==> config.mk <==
export PLATFORM = ihp-sg13g2
export DESIGN_NAME = alu_sequencer
export DESIGN_NICKNAME = d
export VERILOG_FILES = /design/src/rtl/alu_seq_pkg.sv /design/src/rtl/alu_sequencer.sv
export SDC_FILE = /design/constraint.sdc
export NUM_CORES = 1
export LEC_CHECK = 0
export ABC_AREA = 1
export BUFFER_PORTS_ARGS = -buffer_cell sg13g2_buf_2
export CORE_UTILIZATION = 25
export CTS_BUF_LIST = sg13g2_buf_2 sg13g2_buf_4 sg13g2_buf_8
export CTS_CLUSTER_SIZE = 6
export DETAILED_ROUTE_END_ITERATION = 7
export SYNTH_ARGS = -nofsm -noshare
export SYNTH_HDL_FRONTEND = slang
export SYNTH_SLANG_ARGS = --single-unit
==> constraint.sdc <==
create_clock -name clk -period 1.08 [get_ports clk]
set_input_delay 0.108 -clock clk [delete_from_list [all_inputs] [get_ports clk]]
set_output_delay 0.108 -clock clk [all_outputs]
set_load 0.03 [all_outputs]
==> src/rtl/alu_seq_pkg.sv <==
// ============================================================================
// Module      : alu_seq_pkg
// Description : Op/ALU-control codes and FSM state encoding for alu_sequencer.
//               ALU_SEQ_ADD32_EN enables op 1101 as a 32-bit add.
// Revision    : 1.0 - initial release
// ============================================================================
`default_nettype none

package alu_seq_pkg;

    localparam logic [3:0] c_OP_A     = 4'h0;
    localparam logic [3:0] c_OP_B     = 4'h1;
    localparam logic [3:0] c_OP_NOTA  = 4'h2;
    localparam logic [3:0] c_OP_NOTB  = 4'h3;
    localparam logic [3:0] c_OP_ADD   = 4'h4;
    localparam logic [3:0] c_OP_ADDC  = 4'h5;
    localparam logic [3:0] c_OP_OR    = 4'h6;
    localparam logic [3:0] c_OP_AND   = 4'h7;
    localparam logic [3:0] c_OP_ZERO  = 4'h8;
    localparam logic [3:0] c_OP_ONE   = 4'h9;
    localparam logic [3:0] c_OP_ONES  = 4'hA;
    localparam logic [3:0] c_OP_CLC   = 4'hB;
    localparam logic [3:0] c_OP_STC   = 4'hC;
    localparam logic [3:0] c_OP_ADD32 = 4'hD;

    typedef enum logic [2:0] {
        ST_IDLE  = 3'd0,
        ST_EXEC  = 3'd1,
        ST_EXEC2 = 3'd2,
        ST_EXEC3 = 3'd3,
        ST_DONE  = 3'd4
    } state_t;

    function automatic logic op_supported(input logic [3:0] op);
`ifdef ALU_SEQ_ADD32_EN
        return (op <= c_OP_STC) || (op == c_OP_ADD32);
`else
        return (op <= c_OP_STC);
`endif
    endfunction

endpackage

`default_nettype wire

==> src/rtl/alu_sequencer.sv <==
// ============================================================================
// Module      : alu_sequencer
// Description : Sequences single/multi-pass commands through an external
//               16-bit ALU. ALU_SEQ_ADD32_EN adds the 32-bit add (op 1101).
// Revision    : 1.0 - initial release
// ============================================================================
`default_nettype none

module alu_sequencer
    import alu_seq_pkg::*;
(
    input  logic        clk,
    input  logic        rst,
    input  logic        cmd_valid,
    output logic        cmd_ready,
    input  logic [3:0]  cmd_op,
    input  logic [15:0] cmd_a,
    input  logic [15:0] cmd_b,
    input  logic [15:0] cmd_ahi,
    input  logic [15:0] cmd_bhi,
    output logic [15:0] alu_a,
    output logic [15:0] alu_b,
    output logic [3:0]  alu_aluc,
    output logic        alu_cy_in,
    input  logic [15:0] alu_z,
    input  logic        alu_cy_out,
    output logic        rsp_valid,
    input  logic        rsp_ready,
    output logic [31:0] rsp_z,
    output logic        rsp_err,
    output logic        flag_cy
);

    state_t      r_state;
    state_t      w_next_state;
    logic [3:0]  r_op;
    logic [15:0] r_a;
    logic [15:0] r_b;
    logic [15:0] r_lo;
    logic        r_c0;
    logic        r_flag;
    logic        r_err;
    logic [31:0] r_z;
    logic [15:0] w_alu_a;
    logic [15:0] w_alu_b;
    logic [3:0]  w_alu_aluc;
    logic        w_is_add32;

`ifdef ALU_SEQ_ADD32_EN
    logic [15:0] r_ahi;
    logic [15:0] r_bhi;
    logic [15:0] r_hi;
    logic        r_c1;
    assign w_is_add32 = (r_op == c_OP_ADD32);
`else
    logic w_unused_hi;
    assign w_unused_hi = ^{cmd_ahi, cmd_bhi};
    assign w_is_add32  = 1'b0;
`endif

    always_ff @(posedge clk) begin
        if (rst) begin
            r_state <= ST_IDLE;
        end else begin
            r_state <= w_next_state;
        end
    end

    always_comb begin
        w_next_state = r_state;
        w_alu_a      = '0;
        w_alu_b      = '0;
        w_alu_aluc   = c_OP_ZERO;
        case (r_state)
            ST_IDLE: begin
                if (cmd_valid) begin
                    w_next_state = op_supported(cmd_op) ? ST_EXEC : ST_DONE;
                end
            end
            ST_EXEC: begin
                w_alu_a      = r_a;
                w_alu_b      = r_b;
                w_alu_aluc   = w_is_add32 ? c_OP_ADD : r_op;
                w_next_state = ((r_op == c_OP_ADDC) || w_is_add32) ? ST_EXEC2 : ST_DONE;
            end
            ST_EXEC2: begin
                // ADDC second pass folds the previous carry flag into the sum
                w_alu_a      = r_lo;
                w_alu_b      = {15'b0, r_flag};
                w_alu_aluc   = c_OP_ADD;
                w_next_state = ST_DONE;
`ifdef ALU_SEQ_ADD32_EN
                if (w_is_add32) begin
                    w_alu_a      = r_ahi;
                    w_alu_b      = r_bhi;
                    w_next_state = ST_EXEC3;
                end
`endif
            end
`ifdef ALU_SEQ_ADD32_EN
            ST_EXEC3: begin
                w_alu_a      = r_hi;
                w_alu_b      = {15'b0, r_c0};
                w_alu_aluc   = c_OP_ADD;
                w_next_state = ST_DONE;
            end
`endif
            ST_DONE: begin
                if (rsp_ready) begin
                    w_next_state = ST_IDLE;
                end
            end
            default: w_next_state = ST_IDLE;
        endcase
    end

    always_ff @(posedge clk) begin
        if (rst) begin
            r_op   <= '0;
            r_a    <= '0;
            r_b    <= '0;
            r_lo   <= '0;
            r_c0   <= 1'b0;
            r_flag <= 1'b0;
            r_err  <= 1'b0;
            r_z    <= '0;
`ifdef ALU_SEQ_ADD32_EN
            r_ahi  <= '0;
            r_bhi  <= '0;
            r_hi   <= '0;
            r_c1   <= 1'b0;
`endif
        end else begin
            case (r_state)
                ST_IDLE: begin
                    if (cmd_valid) begin
                        r_op  <= cmd_op;
                        r_a   <= cmd_a;
                        r_b   <= cmd_b;
                        r_err <= !op_supported(cmd_op);
`ifdef ALU_SEQ_ADD32_EN
                        r_ahi <= cmd_ahi;
                        r_bhi <= cmd_bhi;
`endif
                        if (!op_supported(cmd_op)) begin
                            r_z <= '0;
                        end
                    end
                end
                ST_EXEC: begin
                    r_lo <= alu_z;
                    r_c0 <= alu_cy_out;
                    case (r_op)
                        c_OP_ADD: begin
                            r_flag <= alu_cy_out;
                            r_z    <= {16'h0, alu_z};
                        end
                        c_OP_CLC: begin
                            r_flag <= 1'b0;
                            r_z    <= '0;
                        end
                        c_OP_STC: begin
                            r_flag <= 1'b1;
                            r_z    <= '0;
                        end
                        default: r_z <= {16'h0, alu_z};
                    endcase
                end
                ST_EXEC2: begin
`ifdef ALU_SEQ_ADD32_EN
                    if (w_is_add32) begin
                        r_hi <= alu_z;
                        r_c1 <= alu_cy_out;
                    end else begin
                        r_z    <= {16'h0, alu_z};
                        r_flag <= r_c0 | alu_cy_out;
                    end
`else
                    r_z    <= {16'h0, alu_z};
                    r_flag <= r_c0 | alu_cy_out;
`endif
                end
`ifdef ALU_SEQ_ADD32_EN
                ST_EXEC3: begin
                    r_z    <= {alu_z, r_lo};
                    r_flag <= r_c1 | alu_cy_out;
                end
`endif
                default: ;
            endcase
        end
    end

    assign cmd_ready = (r_state == ST_IDLE);
    assign rsp_valid = (r_state == ST_DONE);
    assign rsp_z     = r_z;
    assign rsp_err   = r_err;
    assign flag_cy   = r_flag;
    assign alu_a     = w_alu_a;
    assign alu_b     = w_alu_b;
    assign alu_aluc  = w_alu_aluc;
    assign alu_cy_in = 1'b0;

endmodule

`default_nettype wire

# Word-level counts from Yosys, hierarchy flattened
# Index checks and enable logic that the tools add are counted.
# op_classes
eq_ne	11
n_bitwise	1
n_reduce_logical	9
n_mux	14
order_cmp	1
# op_table
operator	n
$pmux 32 s3	1
$mux 32	2
$pmux 16 s2	2
$mux 16	1
$mux 3	4
$pmux 3 s4	1
$eq 4x3->1 const B	2
$eq 4x4->1 const B	2
$pmux 4 s2	1
$reduce_and 2->1	3
$le 4x4->1 const B	1
$ne 2x2->1 const B	2
$ne 4x3->1 const B	1
$eq 3x1->1 const B	1
$eq 3x2->1 const B	1
$eq 3x3->1 const B	1
$logic_not 3->1	1
$pmux 1 s3	1
$reduce_and 3->1	1
$reduce_bool 3->1	1
$ne 2x1->1 const B	1
$pmux 1 s2	1
$reduce_bool 2->1	1
$reduce_or 2->1	1
2 further kinds	2
# word_totals
reg_bits	90
in_bits	89

# Longest topological paths before layout
# Gate-level depths: netlist of the first run.
# depth
ltp_word	4
ltp_mapped	8
ltp_nobuf	8

# Worst setup path before layout of the first run
# Ideal clock, no wire load.
# synth_path
path_kind	register to output
startpoint	reg r_state[2]
endpoint	out alu_a[10]
path_stages_with_launch	6
arrival_ps	943
t_required_ps	972
n_path_buf	2
path_slack_ps	29
cell_sequence	dfrbpq_1 > nor2_2 > nand2_2 > buf_1 > buf_1 > o21ai_1
# synth_via
elab_chain_len	2
word_cells_on_any_way	3
# synth_lines
element	line	text
start: declaration	alu_sequencer.sv:34	state_t r_state;
start signal: assignment	alu_sequencer.sv:65	r_state <= w_next_state;
$eq 3x2->1 / $eq 3x1->1 (equally long branches)	alu_sequencer.sv:74	case (r_state)
$pmux 16 s2 *	alu_sequencer.sv:74	
end: declaration	alu_sequencer.sv:21	output logic [15:0] alu_a,
# Every way passes the cells marked *; elsewhere a longest branch is shown, timed or not.

# Worst setup path in the final report of the first run
# layout_path
startpoint	reg r_state[0]
endpoint	out alu_aluc[3]
# layout_via
elab_chain_len	2
word_cells_on_any_way	3
# layout_lines
element	line	text
$eq 3x2->1 / $eq 3x1->1 (equally long branches)	alu_sequencer.sv:74	
$pmux 4 s2 *	alu_sequencer.sv:74	
end: declaration	alu_sequencer.sv:23	output logic [3:0] alu_aluc,
# Marked as above.

==> metrics.md, run 1 <==
| Metric | Value |
|---|---|
| Hold Vio Cnt, Final | `0` |
| Crit start category | `flip-flop` |
| Tot Pwr | `roughly 7000 uW` |
| Most common cell after layout, fill and taps aside | `buf_2` |
| Pleak | `1.04 uW` |
| Port buffer count | `112` |
| Die ar. | `approximately 39000 sq um` |
| Fin util | `39.8%` |
| Die Y | `between 150 and 200 microns` |
| Final Max Tran Viols | `0` |
| Reg-to-Reg End | `rsp_z[3]` |
| Int Pwr | `5640 uW` |
| Wire per inst | `about 23 microns` |
| Starting density of the core | `about a quarter` |
| Die W | `roughly 200 microns` |
| Ports | `162` |
| Max IR drop VDD | `11900 uV` |
| Crit path max fanout | `6` |
| Core footprint | `25700 sq um` |
| Initial antenna violation count | `0` |
| #FFs+latches synth | `74` |
| Diodes inserted | `0` |
| Failing checks | `max-fanout violations, negative setup slack` |
| CTS Hold Bufs | `0` |
| Cell Count, Final, Fillers Out | `702` |
| Clk Tree Root Cell | `buf_8` |
| Fin nets | `787` |
| Comb pwr share | `15.0%` |
| Max-fanout violation count | `1` |
| Worst hold slack | `42.5 ps` |
| Req. time, crit path | `970 ps` |
| Yosys warning total | `1` |
| Synth unique cells | `21` |
| Sequential power share | `57.8%` |
| Clock Power Share | `27.2%` |
| Hpwl dp | `13.0 mm` |
| MaxCap Viol Count | `0` |
| Row count | `42` |
| Share of cells above drive strength 1 | `31.5%` |
| Mapped Area | `6580 sq um` |
| Worst reg2reg path depth | `9` |
| Tap cells | `0` |
| Max Fclk | `827 MHz` |
| CTS tree | `built` |
| Least-Margin Pin Slew | `roughly 240 ps` |
| Total number of vias | `3394` |
| FF-to-FF Start | `r_state[0]` |
| R2R setup slack | `-60 ps` |
| CTS sink cnt | `74` |
| Commonest non-fill, non-tap cells in the layout | `buf_2, tiehi, o21ai_1` |
| Hold path endpoint | `r_a[12]` |
| Setup ws final | `-129 ps` |
| Final period utilization | `112%` |
| NetSw | `1340 uW` |
| Outcome | `finished with violations` |
| Inst Count DP | `650` |
| # DRC | `0` |
| Post-synthesis cell count | `438` |
| Clock buffer depth | `2` |
| Hold depth | `3` |
| Largest net degree at the start of global routing | `17` |
| Worst Hold Launch | `cmd_a[12]` |
| H-tree depth | `4` |
| Post-Syn Area per Cell | `between 15 and 20 sq um` |
| Clock transition at path regs | `30 ps` |
| Setup violations, final | `53` |
| First-pass GRT wire length | `23.3 mm` |
| GRT Total Usage | `5.50%` |
| Starting DRT DRC Count | `185` |
| Clock Latency Late Sink | `230 ps` |
| Wirelength, routed | `around 16 mm` |
| Post-DR vias/cell | `roughly 4.8` |
| Critical path class | `reg -> out` |
| Dpl ws | `4.29 ps` |
| Fin Clk Skew | `approximately 2.8 ps` |
| RePlAce Congestion | `0.485` |
| RSZ-0062 raised after global routing | `yes` |
| Critical path data arrival time | `1100 ps` |
| Switching part of the total | `between 10% and 20%` |
| Crit path time final | `1210 ps` |
| PwrDens | `684 nW/um^2` |
| DRT antenna net count | `0` |
| Vias in the first global route | `3491` |
| Seq/Total Area, Yosys | `55.1%` |
| Slew HR | `90.5%` |
| Area delta synth->final | `55.3%` |
| Congestion Overflow GR | `0` |
| DRT Pass-1 Iters | `4` |
| Worst setup EP type | `output port` |
| CTS buffer count | `17` |
| Hold crit path type | `in -> reg` |
power groups by stage:
stage / clock network (uW) / registers [uW] / logic [uW]
detailed placement: 0 / 4060 / 756
finish: 1900 / 4030 / 1050
global placement: 0 / 4050 / 744
floorplan: 0 / 4080 / 422
global route: 2040 / 4040 / 1140
CTS: 1940 / 4030 / 834
Yosys cell counts, drive strengths merged:
| master | n | area share, % |
|---|---|---|
| a21oi | 71 | 9.8 |
| tiehi | 1 | 0.11 |
| o21ai | 73 | 10 |
| nor3 | 5 | 0.80 |
| and3 | 1 | 0.19 |
| nand2 | 35 | 4.1 |
| nand3 | 36 | 5.0 |
| buf | 46 | 5.7 |
| nor2 | 29 | 3.3 |
| tielo | 1 | 0.11 |
| nand2b | 1 | 0.14 |
| inv | 63 | 5.2 |
| nor2b | 2 | 0.33 |
| dfrbpq | 74 | 55 |
critical path, cell delays in order, from the launching register on:
cell      delay [ps]
dfrbpq_2         210
inv_4             40
nor3_2           110
buf_8            130
inv_8             40
buf_16            80
o21ai_1          120
buf_2            150
how the worst max path moves through the flow:
stage | endpoint | depth (start not counted) | start | slack (ps)
2_1_floorplan | alu_a[10] | 5 | r_state[2] | 30
6_report | alu_aluc[3] | 7 | r_state[0] | -130
3_5_place_dp | r_b[11] | 8 | r_state[0] | 4
5_1_grt | alu_a[11] | 8 | r_state[0] | -200
4_1_cts | alu_aluc[3] | 7 | r_state[0] | -120
3_3_place_gp | r_b[14] | 8 | r_state[0] | 50
per-layer routing:
layer   wire length (microns)  GRT usage (%)  vias to the layer above
Metal1                      -              -                     1915
Metal2                   9580           14.3                     1451
Metal3                   6570           8.37                       28
Metal4                    247              0                        0
Metal5                      0              0                        -
kinds of logic after synthesis:
kind of cell / count (synthesis) / synth area share, %
buffers and inverters: 109 / 11.0
other: 2 / 0.221
DFF: 74 / 55.1
and+or+nand+nor: 109 / 13.8
AOI/OAI and AO/OA: 144 / 19.9
registers in the layout, summed over array words and instances, names as in the netlist:
name,flops
r_op,4
flag_cy,1
rsp_err,1
r_b,16
rsp_z,16
r_c0,1
r_lo,16
r_a,16
r_state,3
metrics by stage:
stage          setup TNS (ps)  instance area (sq um)
6_report                -3520                  10200
5_1_grt                 -8210                  10200
2_1_floorplan               0                   7220
4_1_cts                 -3490                   9380
3_3_place_gp                0                   8510
3_5_place_dp                0                   8510
repair_timing:
item | 4_1_cts | 5_1_grt
hold endpoints to repair | 0 | 0
gates resized for setup | 61 | 78
pin swaps | 4 | 28
setup endpoints to repair | 37 | 99
setup buffers | 7 | 23
area by class of cell:
cell class                 instances  area, sq um
tie                               91          660
clock inverter                     6         32.7
clock buffer                      17          401
fill                            1634        15500
sequential                        74         3630
multi-input combinational        253         2340
inverter                          63          365
timing repair buffer             198         2780
Power figures use the tool's default switching activity.
==> run 2: changes to the inputs <==
--- a/config.mk
+++ b/config.mk
@@ -6,7 +6,7 @@
 export NUM_CORES = 1
 export LEC_CHECK = 0
 export ABC_AREA = 1
-export BUFFER_PORTS_ARGS = -buffer_cell sg13g2_buf_2
+export BUFFER_PORTS_ARGS = -buffer_cell sg13g2_buf_1
 export CORE_UTILIZATION = 25
 export CTS_BUF_LIST = sg13g2_buf_2 sg13g2_buf_4 sg13g2_buf_8
 export CTS_CLUSTER_SIZE = 6
==> run 2 against run 1 <==
Core utilization shrank 1.1 points; sequential share of layout area grew 0.98 points; the flow still finishes with violations (max-fanout violations, negative setup slack); cell count grew 0.14%; final area shrank 2.7%; combinational power shrank 5%; critical endpoint is now rsp_z[1]; largest power group unchanged; critical path depth grew 3; critical path type is now reg -> reg.
==> metrics.md, run 2 (synthesized netlist as in run 1, its figures left out) <==
| Metric | Value |
|---|---|
| Outcome | `finished with violations` |
| Failing checks | `max-fanout violations, negative setup slack` |
| Starting density of the core | `25.6%` |
| Crit path time final | `1200 ps` |
| Final Cell Area | `9930 sq um` |
| H-tree depth | `4` |
| Setup violations, final | `67` |
| Final Max Tran Viols | `0` |
| Hpwl dp | `about 13 mm` |
| Wirelength, routed | `16.1 mm` |
| Commonest non-fill, non-tap cells in the layout | `buf_1, tiehi, o21ai_1` |
| CTS sink cnt | `between 70 and 80` |
| Req. time, crit path | `about 1200 ps` |
| RSZ-0062 raised after global routing | `yes` |
| DRT Pass-1 Iters | `4` |
| Port buffer count | `112` |
| Post-DR vias/cell | `4.94` |
| Largest net degree at the start of global routing | `17` |
| Fin Setup TNS | `-3480 ps` |
| Inst Count DP | `652` |
| Diodes inserted | `0` |
| Share of cells above drive strength 1 | `19.9%` |
| Post-Place Cell Area | `8310 sq um` |
| Multi-input gate area | `2310 sq um` |
| Die Y | `197 microns` |
| PwrDens | `696 nW/um^2` |
| Tap cells | `0` |
| RePlAce Congestion | `between 0.4 and 0.5` |
| Initial antenna violation count | `0` |
| Least-Margin Pin Slew | `about 320 ps` |
| First-pass GRT wire length | `23.6 mm` |
| Crit path max fanout | `8` |
| Clock Latency Late Sink | `230 ps` |
| Routing usage on Metal4 | `0%` |
| Critical path data arrival time | `about 1300 ps` |
| CTS buffer count | `17` |
| Congestion Overflow GR | `0` |
| Clock transition at path regs | `~30 ps` |
| Clk Tree Root Cell | `buf_8` |
| Max-fanout violation count | `1` |
| Slew HR | `87.1%` |
| Worst setup EP type | `flip-flop` |
| Die ar. | `38900 sq um` |
| Global route hottest layer | `Metal2` |
| CTS tree | `built` |
| Row count | `42` |
| Vias in the first global route | `3544` |
| Max IR drop VDD | `13600 uV` |
| MaxCap Viol Count | `0` |
| Critical path class | `reg -> reg` |
| Hold crit path type | `in -> reg` |
| # DRC | `0` |
| Metal3 Use GR | `between 8 and 9%` |
| Reg area | `3630 sq um` |
| Max Fclk | `835 MHz` |
| Ports | `162` |
| Pleak | `approximately 1.1 uW` |
| Crit start category | `flip-flop` |
| Area delta synth->final | `51.0%` |
| Final period utilization | `111%` |
| DRT antenna net count | `0` |
| Setup ws final | `-118 ps` |
| Fin Clk Skew | `4.81 ps` |
| Starting DRT DRC Count | `219` |
| Wire per inst | `approximately 23 microns` |
| Total number of vias | `3475` |
| Fin util | `between 30% and 40%` |
| Most common cell after layout, fill and taps aside | `buf_1` |
| GR Layer Usage Metal2 | `14.8%` |
| CTS Hold Bufs | `0` |
| Fin nets | `788` |
| GRT Total Usage | `5.54%` |
| Number of fill cells in the layout | `1616` |
| Die W | `between 150 and 200 microns` |
| Clock buffer depth | `2` |
| Hold Vio Cnt, Final | `0` |
| Core footprint | `around 26000 sq um` |
| Cell Count, Final, Fillers Out | `703` |
==> run 2: cell types whose count changed in the layout (fill, tap and decap cells not counted), sizes merged <==
cell	before	now
buf	215	216
==> run 2: power breakdown <==
part           total [uW]  switching (uW)  internal (uW)
clock                1890             726           1160
sequential           4030            54.9           3970
combinational        1000             535            466
==> run 2: cell type report <==
class                      instances  share of cell area, %
tie                               91                   6.65
clock buffer                      17                   4.04
timing repair buffer             199                   25.6
inverter                          63                   3.64
multi-input combinational        253                   23.3
clock inverter                     6                  0.329
sequential                        74                   36.5
==> run 2: final timing paths <==
check	from	end	slack (ps)	cells past startpoint
setup / recovery	r_state[0]	rsp_z[1]	-120	10
hold / removal	cmd_a[11]	r_a[11]	40	3
setup reg to reg	r_state[0]	rsp_z[1]	-120	10
hold reg to reg	r_lo[9]	r_lo[9]	290	2
==> run 2: timing repair <==
action                                  in CTS  in global routing
resized for setup                          107                 53
pin swaps                                    4                 15
endpoints found under the setup margin      38                 97
setup buffers                               11                 17
==> run 2: metrics by stage <==
stage	hold WS (ps)	setup slack (ps)	total power (uW)
global route	12.1	-186	7170
floorplan	207	28.8	4500
finish	38.9	-118	6920
global placement	269	33.2	4760
CTS	25.4	-120	6780
detailed placement	271	1.10	4780
==> run 2: routing by layer <==
metal | share of wire [%] | routed length (microns)
Metal5 | 0.22 | 36
Metal4 | 2.3 | 362
Metal3 | 40 | 6380
Metal2 | 58 | 9280
==> run 2: worst max-delay path: stages, from the launching register on <==
cell and delay, ps:
dfrbpq_2 200, inv_2 40, nor3_2 110, buf_8 120, buf_2 100, buf_1 80
nand2_1 70, nand2_2 90, buf_2 100, nand3_1 90, a21oi_1 80
==> run 3: changes to the inputs <==
==> constraint.sdc (replaced) <==
create_clock -name clk -period 1 [get_ports clk]
set_input_delay 0.1 -clock clk [delete_from_list [all_inputs] [get_ports clk]]
set_output_delay 0.1 -clock clk [all_outputs]
set_load 0.03 [all_outputs]
==> run 3 against run 2 <==
The flow still finishes with violations (max-fanout violations, negative setup slack); first-iteration DRC count shrank 41%; combinational power grew 18%; flip-flop and latch count is the same.
==> metrics.md, run 3 (synthesized netlist as in run 1, its figures left out) <==
| Metric | Value |
|---|---|
| RePlAce Congestion | `0.486` |
| Final Max Tran Viols | `0` |
| Post-DR vias/cell | `4.74` |
| Most common cell after layout, fill and taps aside | `buf_1` |
| First-pass GRT wire length | `roughly 24 mm` |
| Fin Clk Skew | `2.18 ps` |
| Congestion Overflow GR | `0` |
| Top Layer Used | `Metal4` |
| Die W | `197 microns` |
| FF-to-FF Start | `r_state[0]` |
| Commonest non-fill, non-tap cells in the layout | `buf_1, tiehi, o21ai_1` |
| Slew HR | `91.9%` |
| Max IR drop VDD | `7170 uV` |
| Die Y | `197 microns` |
| Starting density of the core | `25.6%` |
| Setup ws final | `-205 ps` |
| Area delta synth->final | `57.6%` |
| CTS Hold Bufs | `0` |
| Clock buffer depth | `2` |
| MaxCap Viol Count | `0` |
| Wire length on Metal2 | `9.87 mm` |
| Hpwl dp | `13.1 mm` |
| Routed wl Metal4 | `242 microns` |
| Hold Vio Cnt, Final | `0` |
| Core footprint | `25700 sq um` |
| Largest net degree at the start of global routing | `17` |
| Pleak | `1.03 uW` |
| Setup violations, final | `between 100 and 150` |
| Vias in the first global route | `between 3000 and 4000` |
| Clk Tree Root Cell | `buf_8` |
| Clock Latency Late Sink | `230 ps` |
| Crit path time final | `1210 ps` |
| Max Fclk | `830 MHz` |
| GRT Total Usage | `5.60%` |
| Initial antenna violation count | `0` |
| PwrDens | `732 nW/um^2` |
| Starting DRT DRC Count | `~130` |
| Diodes inserted | `0` |
| Clock transition at path regs | `30 ps` |
| Worst Hold Launch | `cmd_a[2]` |
| CTS tree | `built` |
| Total number of vias | `3403` |
| Final period utilization | `121%` |
| Outcome | `finished with violations` |
| Row count | `42` |
| Worst setup EP type | `output port` |
| Reg-to-Reg End | `r_a[5]` |
| Share of cells above drive strength 1 | `roughly a quarter` |
| RSZ-0062 raised after global routing | `yes` |
| Wire per inst | `23.1 microns` |
| Worst reg2reg path depth | `10` |
| Routed wl Metal3 | `around 6.5 mm` |
| Crit path max fanout | `8` |
| Hold crit path type | `in -> reg` |
| Failing checks | `max-fanout violations, negative setup slack` |
| Dpl ws | `-65.9 ps` |
| Hold depth | `3` |
| Fin nets | `803` |
| Number of fill cells in the layout | `roughly 1600` |
| Max-fanout violation count | `1` |
| Crit start category | `flip-flop` |
| Port buffer count | `between 100 and 150` |
| Wirelength, routed | `16.6 mm` |
| # DRC | `0` |
| Least-Margin Pin Slew | `203 ps` |
| Ports | `162` |
| Critical path class | `reg -> out` |
| H-tree depth | `4` |
| Critical path data arrival time | `1110 ps` |
| Worst hold slack | `31.1 ps` |
| Req. time, crit path | `900 ps` |
| DRT antenna net count | `0` |
| Die ar. | `38900 sq um` |
| DRT Pass-1 Iters | `4` |
| CTS buffer count | `17` |
| R2R setup slack | `-150 ps` |
| Hold path endpoint | `r_a[2]` |
| CTS sink cnt | `74` |
| Tap cells | `0` |
[run 3: changes by cell type in the layout (fill, tap and decap cells not counted), sizes merged]
cell,previous run,this run
buf,216,231
[run 3: cell type report]
type,count,area (sq um),share of cell area [%]
sequential,74,3630,35.0
timing repair buffer,214,2910,28.1
multi-input combinational,253,2380,22.9
tie,91,660,6.37
clock buffer,17,401,3.87
inverter,63,356,3.43
clock inverter,6,32.7,0.315
[run 3: routing by layer]
metal / GRT usage [%] / vias up
Metal5: 0 / -
Metal4: 0 / 0
Metal3: 8.19 / 29
Metal2: 14.9 / 1427
Metal1: - / 1947
[run 3: repair_timing]
action | CTS | global route
setup buffers | 22 | 19
pin swaps | 9 | 26
setup endpoints to repair | 76 | 111
resized for setup | 140 | 50
[run 3: how the worst max path moves through the flow]
stage                     depth (start not counted)  slack (ps)           to        from
after floorplan                                   6          -3    alu_a[10]  r_state[0]
after global placement                            7         -50     alu_b[0]  r_state[0]
after detailed placement                          7         -70     alu_b[0]  r_state[0]
after CTS                                         7        -210     alu_b[0]  r_state[0]
after global routing                              6        -290     alu_b[0]  r_state[2]
final                                             6        -210  alu_aluc[0]  r_state[2]
[run 3: critical path, stage by stage (launching register included)]
cell and delay, ps:
dfrbpq_2 200, nor3_2 190, inv_2 110, buf_8 110, buf_16 80, nor2_2 80, buf_8 100
[run 3: where the power goes]
| part | switching, uW | internal, uW |
|---|---|---|
| sequential | 63.2 | 4290 |
| clock | 801 | 1250 |
| combinational | 600 | 576 |
[run 3: stage by stage]
stage	util, %	cells	instance area [sq um]	total power, uW	TNS (ps)
2_1_floorplan	-	527	7240	4860	-28.4
3_5_place_dp	33.1	660	8500	5200	-550
3_3_place_gp	33.1	660	8500	5190	-312
6_report	40.4	718	10400	7590	-13390
4_1_cts	38.1	703	9790	7450	-9520
5_1_grt	40.4	718	10400	7870	-20750
